**src/rtl/uart_tx_serializer_if.sv**
```systemverilog
`default_nettype none
// ============================================================================
// Module   : uart_tx_serializer_if
// Purpose  : Handshake bundle between the register block and the UART TX serializer.
// Revision : 1.0
// ============================================================================
interface uart_tx_serializer_if;
    logic       start_TX;
    logic [7:0] tx_data;
    logic       tx_active;
    logic       TXD;
    logic       tx_done;

    modport master (
        output start_TX,
        output tx_data,
        input  tx_active,
        input  TXD,
        input  tx_done
    );

    modport slave (
        input  start_TX,
        input  tx_data,
        output tx_active,
        output TXD,
        output tx_done
    );
endinterface
`default_nettype wire

```
**src/rtl/uart_tx_serializer.sv**
```systemverilog
`default_nettype none
// ============================================================================
// Module   : uart_tx_serializer
// Purpose  : 8N1 byte serializer; 8E1/8O1 when UART_TX_PARITY_EN is defined.
// Revision : 1.0
// ============================================================================
module uart_tx_serializer #(
    parameter int BAUD_DIV   = 868,
    parameter int STOP_BITS  = 1,
    parameter int PARITY_ODD = 0
) (
    input  wire logic             clk,
    input  wire logic             reset_n,
    input  wire logic             sync_reset,
    uart_tx_serializer_if.slave   tx
);

    localparam logic [15:0] BAUD_LAST = 16'(BAUD_DIV - 1);
    localparam logic        STOP_LAST = 1'(STOP_BITS - 1);

    if (BAUD_DIV < 2 || BAUD_DIV > 65535 || (STOP_BITS != 1 && STOP_BITS != 2) ||
        (PARITY_ODD != 0 && PARITY_ODD != 1)) begin : g_bad_params
        $error("uart_tx_serializer: illegal parameter value");
    end

    typedef enum logic [2:0] {
        IDLE   = 3'd0,
        START  = 3'd1,
        DATA   = 3'd2,
`ifdef UART_TX_PARITY_EN
        PARITY = 3'd3,
`endif
        STOP   = 3'd4
    } state_t;

    state_t      state;
    logic [15:0] baud_cnt;
    logic [2:0]  bit_idx;
    logic [7:0]  shift;
    logic        stop_cnt;
    logic        txd_reg;
    logic        active_reg;
    logic        done_reg;
    logic        bit_end;
`ifdef UART_TX_PARITY_EN
    logic        parity_bit;
`endif

    assign bit_end      = (baud_cnt == BAUD_LAST);
    assign tx.TXD       = txd_reg;
    assign tx.tx_active = active_reg;
    assign tx.tx_done   = done_reg;

    always_ff @(posedge clk or negedge reset_n) begin
        if (!reset_n) begin
            state      <= IDLE;
            baud_cnt   <= '0;
            bit_idx    <= '0;
            shift      <= '0;
            stop_cnt   <= 1'b0;
            txd_reg    <= 1'b1;
            active_reg <= 1'b0;
            done_reg   <= 1'b0;
`ifdef UART_TX_PARITY_EN
            parity_bit <= 1'b0;
`endif
        end else if (sync_reset) begin
            state      <= IDLE;
            baud_cnt   <= '0;
            bit_idx    <= '0;
            shift      <= '0;
            stop_cnt   <= 1'b0;
            txd_reg    <= 1'b1;
            active_reg <= 1'b0;
            done_reg   <= 1'b0;
`ifdef UART_TX_PARITY_EN
            parity_bit <= 1'b0;
`endif
        end else begin
            done_reg <= 1'b0;
            if (state != IDLE) begin
                baud_cnt <= bit_end ? 16'd0 : baud_cnt + 16'd1;
            end

            case (state)
                IDLE: begin
                    txd_reg    <= 1'b1;
                    active_reg <= 1'b0;
                    if (tx.start_TX) begin
                        shift      <= tx.tx_data;
                        baud_cnt   <= '0;
                        bit_idx    <= '0;
                        state      <= START;
                        txd_reg    <= 1'b0;
                        active_reg <= 1'b1;
`ifdef UART_TX_PARITY_EN
                        // Taken from the input byte because shift is consumed as bits go out.
                        parity_bit <= (^tx.tx_data) ^ PARITY_ODD[0];
`endif
                    end
                end
                START: begin
                    if (bit_end) begin
                        state   <= DATA;
                        txd_reg <= shift[0];
                    end
                end
                DATA: begin
                    if (bit_end) begin
                        shift   <= {1'b0, shift[7:1]};
                        bit_idx <= bit_idx + 3'd1;
                        if (bit_idx == 3'd7) begin
                            stop_cnt <= 1'b0;
`ifdef UART_TX_PARITY_EN
                            state    <= PARITY;
                            txd_reg  <= parity_bit;
`else
                            state    <= STOP;
                            txd_reg  <= 1'b1;
`endif
                        end else begin
                            txd_reg <= shift[1];
                        end
                    end
                end
`ifdef UART_TX_PARITY_EN
                PARITY: begin
                    if (bit_end) begin
                        state   <= STOP;
                        txd_reg <= 1'b1;
                    end
                end
`endif
                STOP: begin
                    if (bit_end) begin
                        if (stop_cnt == STOP_LAST) begin
                            state      <= IDLE;
                            active_reg <= 1'b0;
                            done_reg   <= 1'b1;
                        end else begin
                            stop_cnt <= stop_cnt + 1'b1;
                        end
                    end
                end
                default: begin
                    state      <= IDLE;
                    txd_reg    <= 1'b1;
                    active_reg <= 1'b0;
                end
            endcase
        end
    end

endmodule
`default_nettype wire

```
**src/flat_wrapper.sv**
```systemverilog
// flat-port wrapper written by rule: the top's interface ports become plain ports
module uart_tx_serializer_flat 
#(
    parameter int BAUD_DIV   = 868,
    parameter int STOP_BITS  = 1,
    parameter int PARITY_ODD = 0
)
  (clk, reset_n, sync_reset, tx_start_TX, tx_tx_data, tx_tx_active, tx_TXD, tx_tx_done);
  uart_tx_serializer_if tx_i ();
  input  wire logic clk;
  input  wire logic reset_n;
  input  wire logic sync_reset;
  input wire logic [$bits(tx_i.start_TX)-1:0] tx_start_TX;
  input wire logic [$bits(tx_i.tx_data)-1:0] tx_tx_data;
  output wire logic [$bits(tx_i.tx_active)-1:0] tx_tx_active;
  output wire logic [$bits(tx_i.TXD)-1:0] tx_TXD;
  output wire logic [$bits(tx_i.tx_done)-1:0] tx_tx_done;
  assign tx_i.start_TX = tx_start_TX;
  assign tx_i.tx_data = tx_tx_data;
  assign tx_tx_active = tx_i.tx_active;
  assign tx_TXD = tx_i.TXD;
  assign tx_tx_done = tx_i.tx_done;
  uart_tx_serializer #(.BAUD_DIV(BAUD_DIV), .STOP_BITS(STOP_BITS), .PARITY_ODD(PARITY_ODD)) u_core (.clk(clk), .reset_n(reset_n), .sync_reset(sync_reset), .tx(tx_i));
endmodule
```
**config.mk**
```make
export PLATFORM = asap7
export DESIGN_NAME = uart_tx_serializer_flat
export DESIGN_NICKNAME = d
export VERILOG_FILES = /design/src/rtl/uart_tx_serializer_if.sv /design/src/rtl/uart_tx_serializer.sv /design/src/flat_wrapper.sv
export SDC_FILE = /design/constraint.sdc
export NUM_CORES = 1
export LEC_CHECK = 0
export BUFFER_PORTS_ARGS = -buffer_cell BUFx3_ASAP7_75t_R
export CORE_MARGIN = 0.5
export CORE_UTILIZATION = 55
export CORNER = TC
export CTS_CLUSTER_DIAMETER = 5
export DETAILED_ROUTE_END_ITERATION = 8
export GPL_TIMING_DRIVEN = 0
export PLACE_DENSITY = 0.75
export SETUP_SLACK_MARGIN = 5.0
export SLEW_MARGIN = 5
export SYNTH_ARGS = -nofsm -noshare
export SYNTH_HDL_FRONTEND = slang
export SYNTH_SLANG_ARGS = --single-unit
```
**constraint.sdc**
```tcl
# times in ps, capacitances in fF
create_clock -name clk -period 330 [get_ports clk]
set_input_delay 16.5 -clock clk [delete_from_list [all_inputs] [get_ports clk]]
set_output_delay 16.5 -clock clk [all_outputs]
set_load 0.5 [all_outputs]
```
**asap7_excerpts/config.mk**
```make
# Excerpt of asap7/config.mk
# The design's config.mk overrides what is set with ?=.
export DONT_USE_CELLS          = *x1p*_ASAP7* *xp*_ASAP7*
export DONT_USE_CELLS          += SDF* ICG*
export IO_PLACER_H             ?= M4
export IO_PLACER_V             ?= M5
export PLACE_DENSITY ?= 0.60
export MIN_ROUTING_LAYER       ?= M2
export MIN_CLK_ROUTING_LAYER   ?= M4
export MAX_ROUTING_LAYER       ?= M7
```
**asap7_excerpts/tech.lef**
```lef
# Excerpt of asap7/lef/asap7_tech_1x_201209.lef
LAYER M2
  TYPE ROUTING ;
  DIRECTION HORIZONTAL ;
  WIDTH 0.018 ;
  PITCH 0.045 0.036 ;
END M2
LAYER M3
  TYPE ROUTING ;
  DIRECTION VERTICAL ;
  PITCH 0.036 ;
  WIDTH 0.018 ;
END M3
LAYER M4
  TYPE ROUTING ;
  DIRECTION HORIZONTAL ;
  PITCH 0.048 ;
  WIDTH 0.024 ;
END M4
LAYER M5
  TYPE ROUTING ;
  DIRECTION VERTICAL ;
  PITCH 0.048 ;
  WIDTH 0.024 ;
END M5
LAYER M6
  TYPE ROUTING ;
  DIRECTION HORIZONTAL ;
  PITCH 0.064 ;
  WIDTH 0.032 ;
END M6
LAYER M7
  TYPE ROUTING ;
  DIRECTION VERTICAL ;
  PITCH 0.064 ;
  WIDTH 0.032 ;
  TYPE ROUTING ;
  DIRECTION VERTICAL ;
END M7
# Excerpt of asap7/lef/asap7sc7p5t_28_R_1x_220121a.lef
SITE asap7sc7p5t
  CLASS CORE ;
  SIZE 0.054 BY 0.270 ;
END asap7sc7p5t
```
**asap7_excerpts/setRC.tcl**
```tcl
# Excerpt of asap7/setRC.tcl
# Resistance in kohm and capacitance in fF, per um of wire. Final timing uses extracted values instead.
set_layer_rc -layer M2 -resistance 4.62311E-02 -capacitance 1.84542E-01
set_layer_rc -layer M3 -resistance 3.63251E-02 -capacitance 1.53955E-01
set_layer_rc -layer M4 -resistance 2.03083E-02 -capacitance 1.89434E-01
set_layer_rc -layer M5 -resistance 1.93005E-02 -capacitance 1.71593E-01
set_layer_rc -layer M6 -resistance 1.18619E-02 -capacitance 1.76146E-01
set_layer_rc -layer M7 -resistance 1.25311E-02 -capacitance 1.47030E-01
set_wire_rc -signal -resistance 3.23151E-02 -capacitance 1.73323E-01
set_wire_rc -clock -resistance 5.13971E-02 -capacitance 1.44549E-01
```
**asap7_excerpts/cells.lib**
```liberty
/* An excerpt, not the whole library; the values are those that the flow read. It holds, for a
   selection of cell families, the type with the most total area after synthesis of run 1. Some
   cells of the worst setup path after synthesis of run 1 are included. Delay tables are given for
   some arcs of that path, cut to the rows and columns near its slews and loads. Where several
   tables fit an arc's edges, the slowest sets its delay; tables that set no delay on this path are
   left out. All files have the units and conditions of the first. Other cells, attributes and
   tables are omitted. */
/* asap7/lib/NLDM/asap7sc7p5t_AO_RVT_TT_nldm_211120.lib.gz */
library (asap7sc7p5t_AO_RVT_TT_nldm_211120) {
  delay_model : table_lookup;
  capacitive_load_unit (1,ff);
  leakage_power_unit : "1pW";
  time_unit : "1ps";
  voltage_unit : "1V";
  nom_temperature : 25;
  nom_voltage : 0.7;
  operating_conditions (PVT_0P7V_25C) {
    process : 1;
    temperature : 25;
    voltage : 0.7;
  }
  lu_table_template (delay_template_7x7_x1) {
    variable_1 : input_net_transition;
    variable_2 : total_output_net_capacitance;
  }
  cell (AO21x1_ASAP7_75t_R) {
    area : 0.08748;
    leakage_power () {
      value : 121.333;
    }
    pin (Y) {
      direction : output;
      function : "(A1 * A2) + (B)";
      max_capacitance : 46.08;
    }
    pin (A1) {
      direction : input;
      capacitance : 0.556025;
    }
    pin (A2) {
      direction : input;
      capacitance : 0.57002;
    }
    pin (B) {
      direction : input;
      capacitance : 0.570737;
    }
  }
  cell (AOI22x1_ASAP7_75t_R) {
    area : 0.1458;
    pin (Y) {
      direction : output;
      function : "(!A1 * !B1) + (!A1 * !B2) + (!A2 * !B1) + (!A2 * !B2)";
      max_capacitance : 46.08;
      timing () {
        related_pin : "A2";
        timing_sense : negative_unate;
        timing_type : combinational;
        when : "(A1 * !B1 * B2)";
        cell_fall (delay_template_7x7_x1) {
          index_1 ("40, 80, 160");
          index_2 ("0.72, 1.44, 2.88");
          values ( \
            "15.5857, 19.1653, 25.1146", \
            "20.0533, 24.929, 32.8088", \
            "25.8923, 32.2315, 42.7959" \
          );
        }
      }
    }
    pin (A1) {
      direction : input;
      capacitance : 1.07125;
    }
    pin (A2) {
      direction : input;
      capacitance : 1.20547;
    }
    pin (B1) {
      direction : input;
      capacitance : 0.977455;
    }
    pin (B2) {
      direction : input;
      capacitance : 1.12135;
    }
  }
}
/* asap7/lib/NLDM/asap7sc7p5t_INVBUF_RVT_TT_nldm_220122.lib.gz */
library (asap7sc7p5t_INVBUF_RVT_TT_nldm_211120) {
  lu_table_template (delay_template_7x7_x1) {
    variable_1 : input_net_transition;
    variable_2 : total_output_net_capacitance;
  }
  cell (BUFx2_ASAP7_75t_R) {
    area : 0.0729;
    pin (Y) {
      direction : output;
      function : "A";
      max_capacitance : 92.16;
      timing () {
        related_pin : "A";
        timing_sense : positive_unate;
        timing_type : combinational;
        cell_rise (delay_template_7x7_x1) {
          index_1 ("10, 20, 40");
          index_2 ("5.76, 11.52");
          values ( \
            "28.3809, 39.8884", \
            "31.5351, 43.0399", \
            "37.1229, 48.6769" \
          );
        }
      }
    }
    pin (A) {
      direction : input;
      capacitance : 0.534279;
    }
  }
  cell (INVx1_ASAP7_75t_R) {
    area : 0.04374;
    leakage_power () {
      value : 51.1588;
    }
    pin (Y) {
      direction : output;
      function : "!A";
      max_capacitance : 46.08;
      timing () {
        related_pin : "A";
        timing_sense : negative_unate;
        timing_type : combinational;
        cell_rise (delay_template_7x7_x1) {
          index_1 ("10, 20");
          index_2 ("1.44, 2.88, 5.76");
          values ( \
            "11.6159, 17.3129, 28.738", \
            "15.2686, 21.1646, 32.4575" \
          );
        }
      }
    }
    pin (A) {
      direction : input;
      capacitance : 0.619928;
    }
  }
}
/* asap7/lib/NLDM/asap7sc7p5t_OA_RVT_TT_nldm_211120.lib.gz */
library (asap7sc7p5t_OA_RVT_TT_nldm_211120) {
  lu_table_template (delay_template_7x7_x1) {
    variable_1 : input_net_transition;
    variable_2 : total_output_net_capacitance;
  }
  cell (OA211x2_ASAP7_75t_R) {
    area : 0.11664;
    leakage_power () {
      value : 158.446;
    }
    pin (Y) {
      direction : output;
      function : "(A1 * B * C) + (A2 * B * C)";
      max_capacitance : 92.16;
      timing () {
        related_pin : "B";
        timing_sense : positive_unate;
        timing_type : combinational;
        when : "(A1 * A2 * C)";
        cell_fall (delay_template_7x7_x1) {
          index_1 ("10, 20, 40");
          index_2 ("1.44, 2.88");
          values ( \
            "36.8354, 40.8781", \
            "40.1358, 44.159", \
            "47.7278, 51.6978" \
          );
        }
      }
    }
    pin (A1) {
      direction : input;
      capacitance : 0.488092;
    }
    pin (A2) {
      direction : input;
      capacitance : 0.516908;
    }
    pin (B) {
      direction : input;
      capacitance : 0.393812;
    }
    pin (C) {
      direction : input;
      capacitance : 0.404454;
    }
  }
}
/* asap7/lib/NLDM/asap7sc7p5t_SEQ_RVT_TT_nldm_220123.lib */
library (asap7sc7p5t_SEQ_RVT_TT_nldm_220123) {
  lu_table_template (delay_template_7x7) {
    variable_1 : input_net_transition;
    variable_2 : total_output_net_capacitance;
  }
  cell (DFFASRHQNx1_ASAP7_75t_R) {
    area : 0.37908;
    leakage_power () {
      value : 288.555;
    }
    pin (QN) {
      direction : output;
      function : "IQN";
      max_capacitance : 46.08;
      timing () {
        related_pin : "CLK";
        timing_sense : non_unate;
        timing_type : rising_edge;
        cell_fall (delay_template_7x7) {
          index_1 ("5, 10");
          index_2 ("1.44, 2.88");
          values ( \
            "58.133, 67.2161", \
            "59.8579, 68.9454" \
          );
        }
      }
    }
    pin (CLK) {
      direction : input;
      capacitance : 0.462899;
    }
    pin (D) {
      direction : input;
      capacitance : 0.561679;
    }
    pin (RESETN) {
      direction : input;
      capacitance : 0.73979;
    }
    pin (SETN) {
      direction : input;
      capacitance : 1.07945;
    }
    ff (IQN,IQNN) {
      clear : "!SETN";
      clocked_on : "CLK";
      next_state : "!D";
      preset : "!RESETN";
    }
  }
}
/* asap7/lib/NLDM/asap7sc7p5t_SIMPLE_RVT_TT_nldm_211120.lib.gz */
library (asap7sc7p5t_SIMPLE_RVT_TT_nldm_211120) {
  cell (OR3x1_ASAP7_75t_R) {
    area : 0.08748;
    leakage_power () {
      value : 98.7865;
    }
    pin (Y) {
      direction : output;
      function : "(A) + (B) + (C)";
      max_capacitance : 46.08;
    }
    pin (A) {
      direction : input;
      capacitance : 0.591509;
    }
    pin (B) {
      direction : input;
      capacitance : 0.553062;
    }
    pin (C) {
      direction : input;
      capacitance : 0.553348;
    }
  }
}
```
; After elaboration in Yosys (flattened, before gate mapping)
; Cells that the tools add are included.
[op_classes]
bitwise_logic = 0
mul = 0
n_reduce_logical = 10
order_cmp = 0
div = 0
add_sub_neg = 3
shift = 0
eq_ne = 13
mux = 42
[ops]
columns = operator, count
row1 = 2-to-1 mux 16 bit, 5
row2 = 2-to-1 mux 3 bit, 10
row3 = 2-to-1 mux 8 bit, 3
row4 = 2-to-1 mux 1 bit, 18
row5 = "adder 16 x 1 -> 16 bit, second input constant", 1
row6 = "== test 16 x 10 -> 1 bit, second input constant", 1
row7 = case mux 8 bit (2 select lines), 1
row8 = "inequality test 3 x 2 -> 1 bit, second input constant", 4
row9 = case mux 3 bit (4 select lines), 1
row10 = AND reduction 3 bit, 3
row11 = nonzero test 3 bit, 3
row12 = "== test 3 bit, second input constant", 2
row13 = "inequality test 3 bit, second input constant", 2
row14 = case mux 3 bit (2 select lines), 1
row15 = AND reduction 6 bit, 1
row16 = case mux 1 bit (4 select lines), 1
row17 = AND reduction 4 bit, 1
row18 = "adder 3 x 1 -> 3 bit, second input constant", 1
row19 = "== test 3 x 1 -> 1 bit, second input constant", 1
row20 = "== test 3 x 2 -> 1 bit, second input constant", 1
row21 = logical NOT 3 bit, 1
row22 = case mux 1 bit (3 select lines), 1
row23 = "inequality test 2 x 1 -> 1 bit, second input constant", 1
row24 = "inequality test 2 bit, second input constant", 1
row25 = 3 further kinds, 3
[word_totals]
rom_bits = 0
register_bits = 34
mem_bits_rw = 0
in_bits = 12
latch_bits = 0
n_memories = 0
elab_cells = 76

; Depth between registers and ports, before layout
; Gate-level depths: netlist of run 1.
[depth]
word_depth = 6
depth_mapped = 7
depth_no_buf = 5

; Worst setup path after synthesis of run 1
; No wires, ideal clock.
[synth_path]
path_type = register to register
startpoint = register u_core.state[1]
endpoint = register u_core.shift[1]
arrival_ps = 260.0
synth_period_minus_slack_ps = 284.2
stages_incl_launch_ff = 8
n_path_buf = 2
setup_ps = 24.2
path_slack_ps = 45.8
path_cell_list = DFFASRHQNx1 -> BUFx3 -> INVx1 -> AND4x1 -> BUFx2 -> AOI22x1 -> OA211x2 -> AOI21x1
[synth_between]
elab_chain_cells = 3
word_cells_on_any_way = 8
cone_classes = eq/ne (3) / mux (2) / reduce/logical (3)
[synth_rtl]
columns = item, line
row1 = "start, declared", uart_tx_serializer.sv:36  ; state_t state;
row2 = "start signal, assigned", uart_tx_serializer.sv:56  ; state <= IDLE;
row3 = "start signal, assigned", uart_tx_serializer.sv:68  ; state <= IDLE;
row4 = "start signal, assigned", uart_tx_serializer.sv:93  ; state <= START;
row5 = == test 3 x 2 -> 1 bit / logical NOT 3 bit (equally long branches), uart_tx_serializer.sv:85  ; case (state)
row6 = "inequality test 3 x 2 -> 1 bit (no line), or another cell as far along", --
row7 = AND reduction 3 bit (no line) / 2-to-1 mux 8 bit (equally long branches), --
row8 = "end signal, assigned", uart_tx_serializer.sv:90  ; shift <= tx.tx_data;
row9 = "end signal, assigned", uart_tx_serializer.sv:110  ; shift <= {1'b0, shift[7:1]};
row10 = "end, declared", uart_tx_serializer.sv:39  ; logic [7:0] shift;
; Parallel ways exist; a longest one is shown, timed or not.
; A chain may end at the register's enable or synchronous reset.

; Worst setup path in the final report of run 1
[layout_path]
startpoint = register u_core.baud_cnt[1]
endpoint = register u_core.bit_idx[0]
[layout_between]
elab_chain_cells = 3
[layout_rtl]
columns = item, line
row1 = "start, declared", uart_tx_serializer.sv:37  ; logic [15:0] baud_cnt;
row2 = "start signal, assigned", uart_tx_serializer.sv:82  ; baud_cnt <= bit_end ? 16'd0 : baud_cnt + 16'd1;
row3 = == test 16 x 10 -> 1 bit, uart_tx_serializer.sv:49  ; assign bit_end = (baud_cnt == BAUD_LAST);
row4 = inequality test 3 x 2 -> 1 bit (no line), --
row5 = AND reduction 3 bit (no line), --
row6 = "end signal, assigned", uart_tx_serializer.sv:111  ; bit_idx <= bit_idx + 3'd1;
row7 = "end, declared", uart_tx_serializer.sv:38  ; logic [2:0] bit_idx;
; Every way passes these cells.

; Cells and area after synthesis of run 1, for the excerpt's cell types
[synth_cells_by_type]
columns = cell, count, area_um2
row1 = DFFASRHQNx1, 33, 12.510
row2 = AO21x1, 20, 1.750
row3 = AOI22x1, 8, 1.166
row4 = OA211x2, 10, 1.166
row5 = INVx1, 26, 1.137
row6 = OR3x1, 12, 1.050
row7 = BUFx2, 5, 0.364
row8 = other types (26), 103, 11.474
row9 = total, 217, 30.618

; Slew, load and delay along the worst setup path after synthesis of run 1
; No wires, ideal clock.
[synth_launch]
path_type = register to register
launch_clk_at_ps = 0.0
[synth_arcs]
columns = cell, arc, edge_in_out, input_transition_ps, fanout, load_fF, cell_delay_ps, out_arrival_ps
row1 = DFFASRHQNx1, CLK -> QN, rise -> fall, 0.0, 2, 1.84, 58.9, 58.9
row2 = BUFx3, A -> Y, fall -> fall, 30.6, 10, 6.24, 31.9, 90.9
row3 = INVx1, A -> Y, fall -> rise, 19.0, 4, 2.15, 17.8, 108.6
row4 = AND4x1, B -> Y, rise -> rise, 23.1, 3, 2.95, 43.3, 151.9
row5 = BUFx2, A -> Y, rise -> rise, 33.7, 10, 9.37, 42.6, 194.5
row6 = AOI22x1, A2 -> Y, rise -> fall, 44.7, 1, 0.39, 14.4, 208.9
row7 = OA211x2, B -> Y, fall -> fall, 18.0, 1, 1.13, 38.6, 247.5
row8 = AOI21x1, B -> Y, fall -> rise, 14.5, 1, 0.56, 12.5, 260.0
[synth_path_end]
arrival_ps = 260.0
required_time_ps = 305.8
path_slack_ps = 45.8

==> out/summary.txt, run 1 <==
Port Buffer Count = 13
Largest cells by area after synthesis = DFFASRHQNx1 41%, AO21x1 5.7%, AOI21x1 4.2%, AOI22x1 3.8%, OA211x2 3.8%
Setup TNS = 0 ps
Critical Path AT = 347 ps
CP Max Fanout = 10
Syn avg cell area = 0.1411 um2
Number of global-route vias before repair = 2,068
Iteration-0 DRC Markers = 51
CTS root buf = BUFx2
Layout Nets = 293
Min Tclk post-route = 311.6 ps
CP required = 365 ps
Final-report setup violation count = 0
Relative slew slack = 0.5472
Worst R2R Path Depth = 6
Final Max Tran Viols = 0
Via count = 2,257
Reg clk slew, reported paths = 31 ps
Sequential-to-total area share from yosys stat = 0.4086
Final hold violations = 0
Most numerous cell in the Yosys netlist = DFFASRHQNx1
Register bit total from synthesis = 33
Top cell type's share of synthesized area = 0.4086
Die height = 8.461 um
Top cells by instance count after synthesis = 33 x DFFASRHQNx1, 26 x INVx1, 20 x AO21x1
Leakage = 25.31 nW
Tcrit/Tclk final = 0.9444
Share of cells above drive strength 1 = 0.2954
First-pass GRT wire length = 920 um
H-tree lvl count = 2
Pwr dens = 5689 nW/um2
Crit path kind = reg2reg
Clock Skews = 4.797 ps
Cells after synthesis = 217
Final wirelength = 546 um
DR WL M3 = 275 um
Worst-Margin Slew = 144.9 ps
Die W = 8.461 um
Total GRT Usage = 0.1044
Drt wl/cell = 1.630 um
Mapped Area = 30.62 um2
Setup Buffers After CTS = 0
CTS Buffer Depth = 2
Die area = 71.59 um2
FMAX = 3209 MHz
Final Core Density = 0.6715
Worst-Skew Late Latency = 51 ps
Largest net degree at the start of global routing = 33
Initial core utilization = 0.5677
Worst vdd ir = 2.180 mV
Cell taking the most area after synthesis = DFFASRHQNx1
Max Cap Viol = 0
Routability cong. = 0.5382
Synthesis warning total = 1
DR pass1 iterations = 3
CP Capture Type = flop
Post-CTS Resized = 0
N_diodes = 0
Vias/cell = 6.737
Area Growth Syn to Fin = 18.29%
R2r setup slk = 18 ps
Site row count = 27
TritonCTS clock tree = done
ANT nets after route = 0
RSZ-0062 raised after global routing = no
Routed length on M4 = 46 um
Ys flop type = DFFASRHQNx1
Status = completed
DP Wirelength = 383 um
Clock tree sinks = 33
CTS Buf Count = 5
DRC = 0
Post-synth cell types = 33
CORE AREA = 53.93 um2
Routed M2 length = 217 um
Cells on Worst Hold Path = 4
Synth async-reset ratio = 1.000
Worst min path class = in2reg
IO Count = 15
Final global-route overflow total = 0
Critical path startpoint category = flop
[stage by stage]
step | power (W) | setup WS, ps | area [um2] | cells | hold WS, ps
global route | 0.0002138 | 10.87 | 36.22 | 335 | 0.1719
global placement | 0.0001393 | 24.52 | 34.73 | 316 | 33.94
detailed placement | 0.0001397 | 23.28 | 34.73 | 316 | 33.27
finish | 0.0002061 | 18.36 | 36.22 | 335 | 1.150
floorplan | 0.0001288 | 45.82 | 32.02 | 249 | -10.17
CTS | 0.0002063 | 20.67 | 36.07 | 333 | 0.2602
[registers in the layout (all words and copies together) (netlist names)]
name	cells
u_core.baud_cnt	16
u_core.bit_idx	3
u_core.shift	8
u_core.state	3
u_core.tx.TXD	1
u_core.tx.tx_active	1
u_core.tx.tx_done	1
[power breakdown]
| part | internal, W | switching (W) |
|---|---|---|
| combinational | 0.0000244 | 0.0000299 |
| clock | 0.0000285 | 0.0000375 |
| sequential | 0.0000810 | 0.00000463 |
| total | 0.000134 | 0.0000721 |
[worst max-delay path: stages, from the launching register on]
cell and delay, ps:
DFFASRHQNx1 84, OR4x2 61, NOR3x1 37, AND2x2 36, BUFx3 26, AND4x1 31
AO21x2 17
[layout make-up]
cell class / instances / area [um2]
Buffer: 13 / 1.123
Timing Repair Buffer: 25 / 2.012
Multi-Input combinational cell: 143 / 15.72
Tap cell: 54 / 1.575
Inverter: 27 / 1.225
Fill cell: 318 / 17.71
Clock buffer: 7 / 0.6124
Tie cell: 33 / 1.443
Sequential cell: 33 / 12.51
[cell usage in the layout (no fill, tap or decap), types with 3 or more instances in the layout]
cell,netlist,layout
DFFASRHQNx1,33,33
TIEHIx1,1,33
INVx1,26,26
BUFx2,5,23
BUFx3,7,20
AO21x1,20,20
OR3x1,12,12
AOI21x1,11,11
OA21x2,11,11
NAND2x1,10,10
OA211x2,10,10
AND4x1,8,8
AOI22x1,8,8
NOR2x1,7,7
OR4x1,6,6
OAI21x1,6,6
AND3x1,4,4
AND2x2,4,4
NOR3x1,3,3
AOI211x1,3,3
XNOR2x2,3,3
OAI22x1,3,3
[routing by layer]
metal  part of all wire  vias up  global-route usage
M1                    -      871                   -
M2                 0.40     1268              0.2554
M3                 0.50      109              0.2092
M4                0.084        9             0.02285
M5                0.011        0             0.02266
M6                    0        0                   0
M7                    0        -                   0
[worst paths after layout]
| path | start | to |
|---|---|---|
| max | u_core.baud_cnt[1] | u_core.bit_idx[0] |
| min | tx_tx_data[1] | u_core.shift[1] |
| max reg2reg | u_core.baud_cnt[1] | u_core.bit_idx[0] |
| min reg2reg | u_core.shift[2] | u_core.shift[2] |
| max in group asynchronous | reset_n | u_core.baud_cnt[13] |
| min in group asynchronous | reset_n | u_core.tx.TXD |
[logic make-up after synthesis]
logic type | Yosys count | synth area share
other | 1 | 0.001429
xor gates and xnor gates | 3 | 0.01571
buffers and inverters | 40 | 0.07667
and+or+nand+nor | 65 | 0.2205
AOI/OAI and AO/OA | 75 | 0.2771
DFF | 33 | 0.4086
[what timing repair did]
| action | 4_1_cts | 5_1_grt |
|---|---|---|
| setup endpoints to repair | 0 | 0 |
| hold buffers | 10 | 2 |
| endpoints found under the hold margin | 38 | 2 |
No activity file was read; power rests on OpenSTA's default activity.
==> run 2, diff against run 1 <==
--- a/config.mk
+++ b/config.mk
@@ -12,7 +12,8 @@
 export CTS_CLUSTER_DIAMETER = 5
 export DETAILED_ROUTE_END_ITERATION = 8
 export GPL_TIMING_DRIVEN = 0
-export PLACE_DENSITY = 0.75
+export MAX_ROUTING_LAYER = M5
+export PLACE_DENSITY = 0.83
 export SETUP_SLACK_MARGIN = 5.0
 export SLEW_MARGIN = 5
 export SYNTH_ARGS = -nofsm -noshare
==> out/summary.txt, run 2 (synthesis gave the netlist of run 1 again) <==
Status = completed (unchanged)
Pre-CTS setup slack = 24.86 ps (was 23.28 ps)
Die height = 8.461 um (unchanged)
Critical Path AT = 356 ps (was 347 ps)
Clock Skews = 5.399 ps (was 4.797 ps)
CORE AREA = 53.93 um2 (unchanged)
Max reg flops = 16 (unchanged)
Worst vdd ir = 1.636 mV (was 2.180 mV)
Number of global-route vias before repair = 2,149 (was 2,068)
N_diodes = 0 (unchanged)
First-pass GRT wire length = 942 um (was 920 um)
Layout Nets = 297 (was 293)
Switching Power = 0.00007812 W (was 0.00007207 W)
Final Max Tran Viols = 0 (unchanged)
TritonCTS clock tree = done (unchanged)
RSZ-0062 raised after global routing = no (unchanged)
Port Buffer Count = 13 (unchanged)
Worst-Skew Late Latency = 53 ps (was 51 ps)
Worst R2R Path Depth = 6 (unchanged)
Min Tclk post-route = 318.4 ps (was 311.6 ps)
DR pass1 iterations = 3 (unchanged)
Commonest non-fill, non-tap cells in the layout = 33 x DFFASRHQNx1, 33 x TIEHIx1, 26 x INVx1, 26 x BUFx2 (was 33 x DFFASRHQNx1, 33 x TIEHIx1, 26 x INVx1, 23 x BUFx2)
Worst min path class = in2async (was in2reg)
FMAX = 3141 MHz (was 3209 MHz)
Final wirelength = 551 um (was 546 um)
Via count = 2,266 (was 2,257)
Worst-Margin Slew = 141.8 ps (was 144.9 ps)
Iteration-0 DRC Markers = 62 (was 51)
IO Count = 15 (unchanged)
Critical path startpoint category = flop (unchanged)
Site row count = 27 (unchanged)
Reg clk slew, reported paths = 35 ps (was 31 ps)
Area Growth Syn to Fin = 19.52% (was 18.29%)
Post-route insts no fill = 340 (was 335)
Reg-to-Reg Start = u_core.baud_cnt[1] (unchanged)
Most flops, register = u_core.baud_cnt (unchanged)
Pwr dens = 5800 nW/um2 (was 5689 nW/um2)
CTS Buffer Depth = 2 (unchanged)
CTS Buf Count = 5 (unchanged)
CP required = 368 ps (was 365 ps)
Setup TNS = 0 ps (unchanged)
RR Endpoint = u_core.bit_idx[0] (unchanged)
H-tree lvl count = 2 (unchanged)
R2r setup slk = 12 ps (was 18 ps)
Final-report setup violation count = 0 (unchanged)
DR WL M3 = 300 um (was 275 um)
Final hold violations = 0 (unchanged)
Routability cong. = 0.5696 (was 0.5382)
Initial core utilization = 0.5677 (unchanged)
Clock share of power = 0.337 (was 0.321)
CP Capture Type = flop (unchanged)
Vias/cell = 6.665 (was 6.737)
Pwr Total = 0.0002123 W (was 0.0002061 W)
DRC = 0 (unchanged)
ANT nets after route = 0 (unchanged)
Fill cells = 292 (was 318)
Leakage = 25.69 nW (was 25.31 nW)
Relative slew slack = 0.5570 (was 0.5472)
Die area = 71.59 um2 (unchanged)
Tcrit/Tclk final = 0.9648 (was 0.9444)
Share of cells above drive strength 1 = 0.3077 (was 0.2954)
Sw frac = 0.3680 (was 0.3498)
Final global-route overflow total = 0 (unchanged)
Internal Power = 0.0001341 W (was 0.0001340 W)
CP Max Fanout = 10 (unchanged)
Clock tree sinks = 33 (unchanged)
Routed length on M4 = 31 um (was 46 um)
Die W = 8.461 um (unchanged)
Reg power frac = 0.403 (was 0.416)
Drt wl/cell = 1.621 um (was 1.630 um)
Routed M2 length = 210 um (was 217 um)
Setup Buffers After CTS = 0 (unchanged)
Total GRT Usage = 0.1374 (was 0.1044)
Crit path kind = reg2reg (unchanged)
Largest net degree at the start of global routing = 33 (unchanged)
CTS root buf = BUFx2 (unchanged)
Comb power frac = 0.260 (was 0.264)
Placed cell count = 316 (unchanged)
Setup ws final = 11.62 ps (was 18.36 ps)
Max Cap Viol = 0 (unchanged)
Final Core Density = 0.6786 (was 0.6715)
DP Wirelength = 377.4 um (was 383 um)
Largest registers = u_core.baud_cnt (16), u_core.shift (8) (unchanged)
## run 2: changes by cell type in the layout (fill, tap and decap cells not counted)
cell,delta
INVx4,+1
INVx3,+1
BUFx2,+3
## run 2: timing repair
| item | 4_1_cts | 5_1_grt |
|---|---|---|
| hold buffers | 16 | 0 |
| endpoints found under the hold margin | 43 | 0 |
| setup endpoints to repair | 0 | 0 |
| resized for setup | 0 | 0 |
## run 2: worst max path at each step
| stage | to | from | slack, ps | depth (start not counted) |
|---|---|---|---|---|
| after floorplan | u_core.shift[1] | u_core.state[1] | 46 | 7 |
| after global placement | u_core.shift[5] | u_core.state[1] | 27 | 7 |
| after detailed placement | u_core.bit_idx[0] | u_core.baud_cnt[1] | 25 | 6 |
| after CTS | u_core.bit_idx[0] | u_core.baud_cnt[1] | 16 | 6 |
| after global routing | u_core.bit_idx[0] | u_core.baud_cnt[1] | 7 | 6 |
| final | u_core.bit_idx[0] | u_core.baud_cnt[1] | 12 | 6 |
## run 2: routing by layer
| metal | GRT usage | vias to the layer above | part of all wire |
|---|---|---|---|
| M1 | - | 880 | - |
| M2 | 0.2388 | 1267 | 0.38 |
| M3 | 0.2295 | 108 | 0.54 |
| M4 | 0.01984 | 11 | 0.056 |
| M5 | 0.02391 | 0 | 0.015 |
| M6 | - | 0 | 0 |
| M7 | - | - | 0 |
## run 2: critical path: stages (launching register included)
cell and delay, ps:
DFFASRHQNx1 87, OR4x2 61, NOR3x1 36, AND2x2 37, BUFx3 28, AND4x1 32, AO21x2 17
## run 2: power by group through the flow
stage | Combinational [W] | Sequential, W | Clock (W)
after global routing | 0.0000579 | 0.0000858 | 0.0000754
final | 0.0000551 | 0.0000856 | 0.0000716
after detailed placement | 0.0000513 | 0.0000883 | 0
after floorplan | 0.0000412 | 0.0000876 | 0
after global placement | 0.0000509 | 0.0000880 | 0
after CTS | 0.0000548 | 0.0000856 | 0.0000723
## run 2: stage by stage
step	instance area (um2)	hold slack, ps
global route	36.60	10.24
finish	36.60	10.13
floorplan	32.02	-10.17
global placement	34.73	33.79
detailed placement	34.73	34.43
CTS	36.60	10.10
## run 2: final cells by class
class                      instances  area, um2  area share
buffer                            13      1.123     0.03068
clock buffer                       6     0.5395     0.01474
clock inverter                     2     0.1604    0.004382
inverter                          27      1.225     0.03347
multi-input combinational        143      15.72      0.4295
sequential                        33      12.51      0.3418
tap                               54      1.575     0.04303
tie                               33      1.443     0.03944
timing repair buffer              29      2.304     0.06295
==> run 3, diff against run 2 <==
--- a/config.mk
+++ b/config.mk
@@ -14,6 +14,7 @@
 export GPL_TIMING_DRIVEN = 0
 export MAX_ROUTING_LAYER = M5
 export PLACE_DENSITY = 0.83
+export RECOVER_POWER = 50
 export SETUP_SLACK_MARGIN = 5.0
 export SLEW_MARGIN = 5
 export SYNTH_ARGS = -nofsm -noshare
==> out/summary.txt, run 3 (synthesis gave the netlist of run 1 again) <==
Site row count = 27 (unchanged)
CTS Buffer Depth = 2 (unchanged)
Commonest non-fill, non-tap cells in the layout = 33 x DFFASRHQNx1, 33 x TIEHIx1, 28 x BUFx2, 26 x INVx1, 20 x AO21x1 (was 33 x DFFASRHQNx1, 33 x TIEHIx1, 26 x INVx1, 26 x BUFx2)
CP Capture Type = flop (unchanged)
CTS Buf Count = 5 (unchanged)
TritonCTS clock tree = done (unchanged)
Final Max Tran Viols = 0 (unchanged)
Placement-stage cell area = 34.73 um2 (unchanged)
DR pass1 iterations = 3 (unchanged)
Number of global-route vias before repair = 2,149 (unchanged)
Tcrit/Tclk final = 0.9648 (unchanged)
Die W = 8.461 um (unchanged)
Worst-Margin Slew = 141.8 ps (about the same)
N_diodes = 0 (unchanged)
Vias/cell = 6.665 (unchanged)
Grt peak-use layer = M2 (unchanged)
Reg clk slew, reported paths = 35 ps (about the same)
CP Max Fanout = 10 (unchanged)
Critical Path AT = 356 ps (about the same)
Final global-route overflow total = 0 (unchanged)
Die area = 71.59 um2 (unchanged)
Critical path startpoint category = flop (unchanged)
Status = completed (unchanged)
H-tree lvl count = 2 (unchanged)
Setup ws final = 11.62 ps (unchanged)
Leakage = 25.59 nW (was 25.69 nW)
Clock Skews = 5.399 ps (unchanged)
Pwr dens = 5803 nW/um2 (was 5800 nW/um2)
M3 usage in global routing = 0.2295 (unchanged)
Pre-CTS setup slack = 24.86 ps (unchanged)
Largest net degree at the start of global routing = 33 (unchanged)
RSZ-0062 raised after global routing = no (unchanged)
Worst min path class = in2async (unchanged)
FMAX = 3141 MHz (unchanged)
M2 usage = 0.2388 (unchanged)
DRC = 0 (unchanged)
Min Tclk post-route = 318.4 ps (unchanged)
ANT nets after route = 0 (unchanged)
Iteration-0 DRC Markers = 62 (unchanged)
Post-route design area = 36.57 um2 (was 36.60 um2)
Drt wl/cell = 1.621 um (unchanged)
Layout Nets = 297 (unchanged)
Final wirelength = 551 um (unchanged)
Max Cap Viol = 0 (unchanged)
Die height = 8.461 um (unchanged)
Worst vdd ir = 1.636 mV (about the same)
Area Growth Syn to Fin = 19.43% (was 19.52%)
Setup TNS = 0 ps (unchanged)
Final Core Density = 0.6780 (was 0.6786)
Final-report setup violation count = 0 (unchanged)
First-pass GRT wire length = 942 um (unchanged)
Port Buffer Count = 13 (unchanged)
Most flops, register = u_core.baud_cnt (unchanged)
CP required = 368 ps (about the same)
CORE AREA = 53.93 um2 (unchanged)
Total GRT Usage = 0.1374 (unchanged)
Largest registers = u_core.baud_cnt (16), u_core.shift (8) (unchanged)
Clock tree sinks = 33 (unchanged)
Relative slew slack = 0.5570 (about the same)
Max reg flops = 16 (unchanged)
DP Wirelength = 377.4 um (unchanged)
Worst-Skew Late Latency = 53 ps (about the same)
Final hold violations = 0 (unchanged)
Post-CTS Resized = 0 (unchanged)
Routability cong. = 0.5696 (unchanged)
Share of cells above drive strength 1 = 0.3077 (unchanged)
Crit path kind = reg2reg (unchanged)
CTS root buf = BUFx2 (unchanged)
M4 Usage GRT = 0.01984 (unchanged)
IO Count = 15 (unchanged)
Via count = 2,266 (unchanged)
Initial core utilization = 0.5677 (unchanged)
## run 3: power breakdown
part           leakage, nW  switching (W)  internal (W)   total, W
sequential            4.98     0.00000467     0.0000809  0.0000856
clock                0.759      0.0000434     0.0000283  0.0000716
combinational         19.9      0.0000301     0.0000249  0.0000550
total                 25.6      0.0000781      0.000134   0.000212
## run 3: what timing repair did
action | CTS | global route
hold endpoints to repair | 43 | 0
setup buffers | 0 | 0
setup endpoints to repair | 0 | 0
hold buffers | 16 | 0
## run 3: worst paths after layout
path / endpoint / cells past startpoint / slack, ps / start
min in group clk: u_core.baud_cnt[1] / 4 / 14 / sync_reset
worst min register to register: u_core.shift[5] / 1 / 56 / u_core.shift[5]
worst max-delay path: u_core.bit_idx[0] / 6 / 12 / u_core.baud_cnt[1]
worst max register to register: u_core.bit_idx[0] / 6 / 12 / u_core.baud_cnt[1]
max in group asynchronous: u_core.state[0] / 5 / 249 / reset_n
worst min-delay path: u_core.tx.TXD / 5 / 12 / reset_n
## run 3: layout make-up
| class | count | area (um2) |
|---|---|---|
| tap | 54 | 1.575 |
| sequential | 33 | 12.51 |
| fill | 294 | 17.36 |
| multi-input combinational | 143 | 15.72 |
| clock inverter | 2 | 0.1604 |
| tie | 33 | 1.443 |
| inverter | 27 | 1.225 |
| clock buffer | 6 | 0.5395 |
| timing repair buffer | 29 | 2.274 |
| buffer | 13 | 1.123 |
## run 3: worst max-delay path: stages, from the launching register on
cell         delay (ps)
DFFASRHQNx1          87
OR4x2                61
NOR3x1               36
AND2x2               37
BUFx3                28
AND4x1               32
AO21x2               17
## run 3: layer usage
layer | up-vias | part of all wire | routed length, um
M4 | 11 | 0.056 | 31
M3 | 108 | 0.54 | 300
M1 | 880 | - | -
M5 | 0 | 0.015 | 8
M2 | 1267 | 0.38 | 210
M6 | 0 | 0 | 0
M7 | - | 0 | 0
## run 3: through the flow
step                      hold WS [ps]  instances  power [W]
final                            11.86        340  0.0002122
after global routing             12.10        340  0.0002190
after CTS                        10.10        340  0.0002127
after detailed placement         34.43        316  0.0001396
after global placement           33.79        316  0.0001389
after floorplan                 -10.17        249  0.0001288
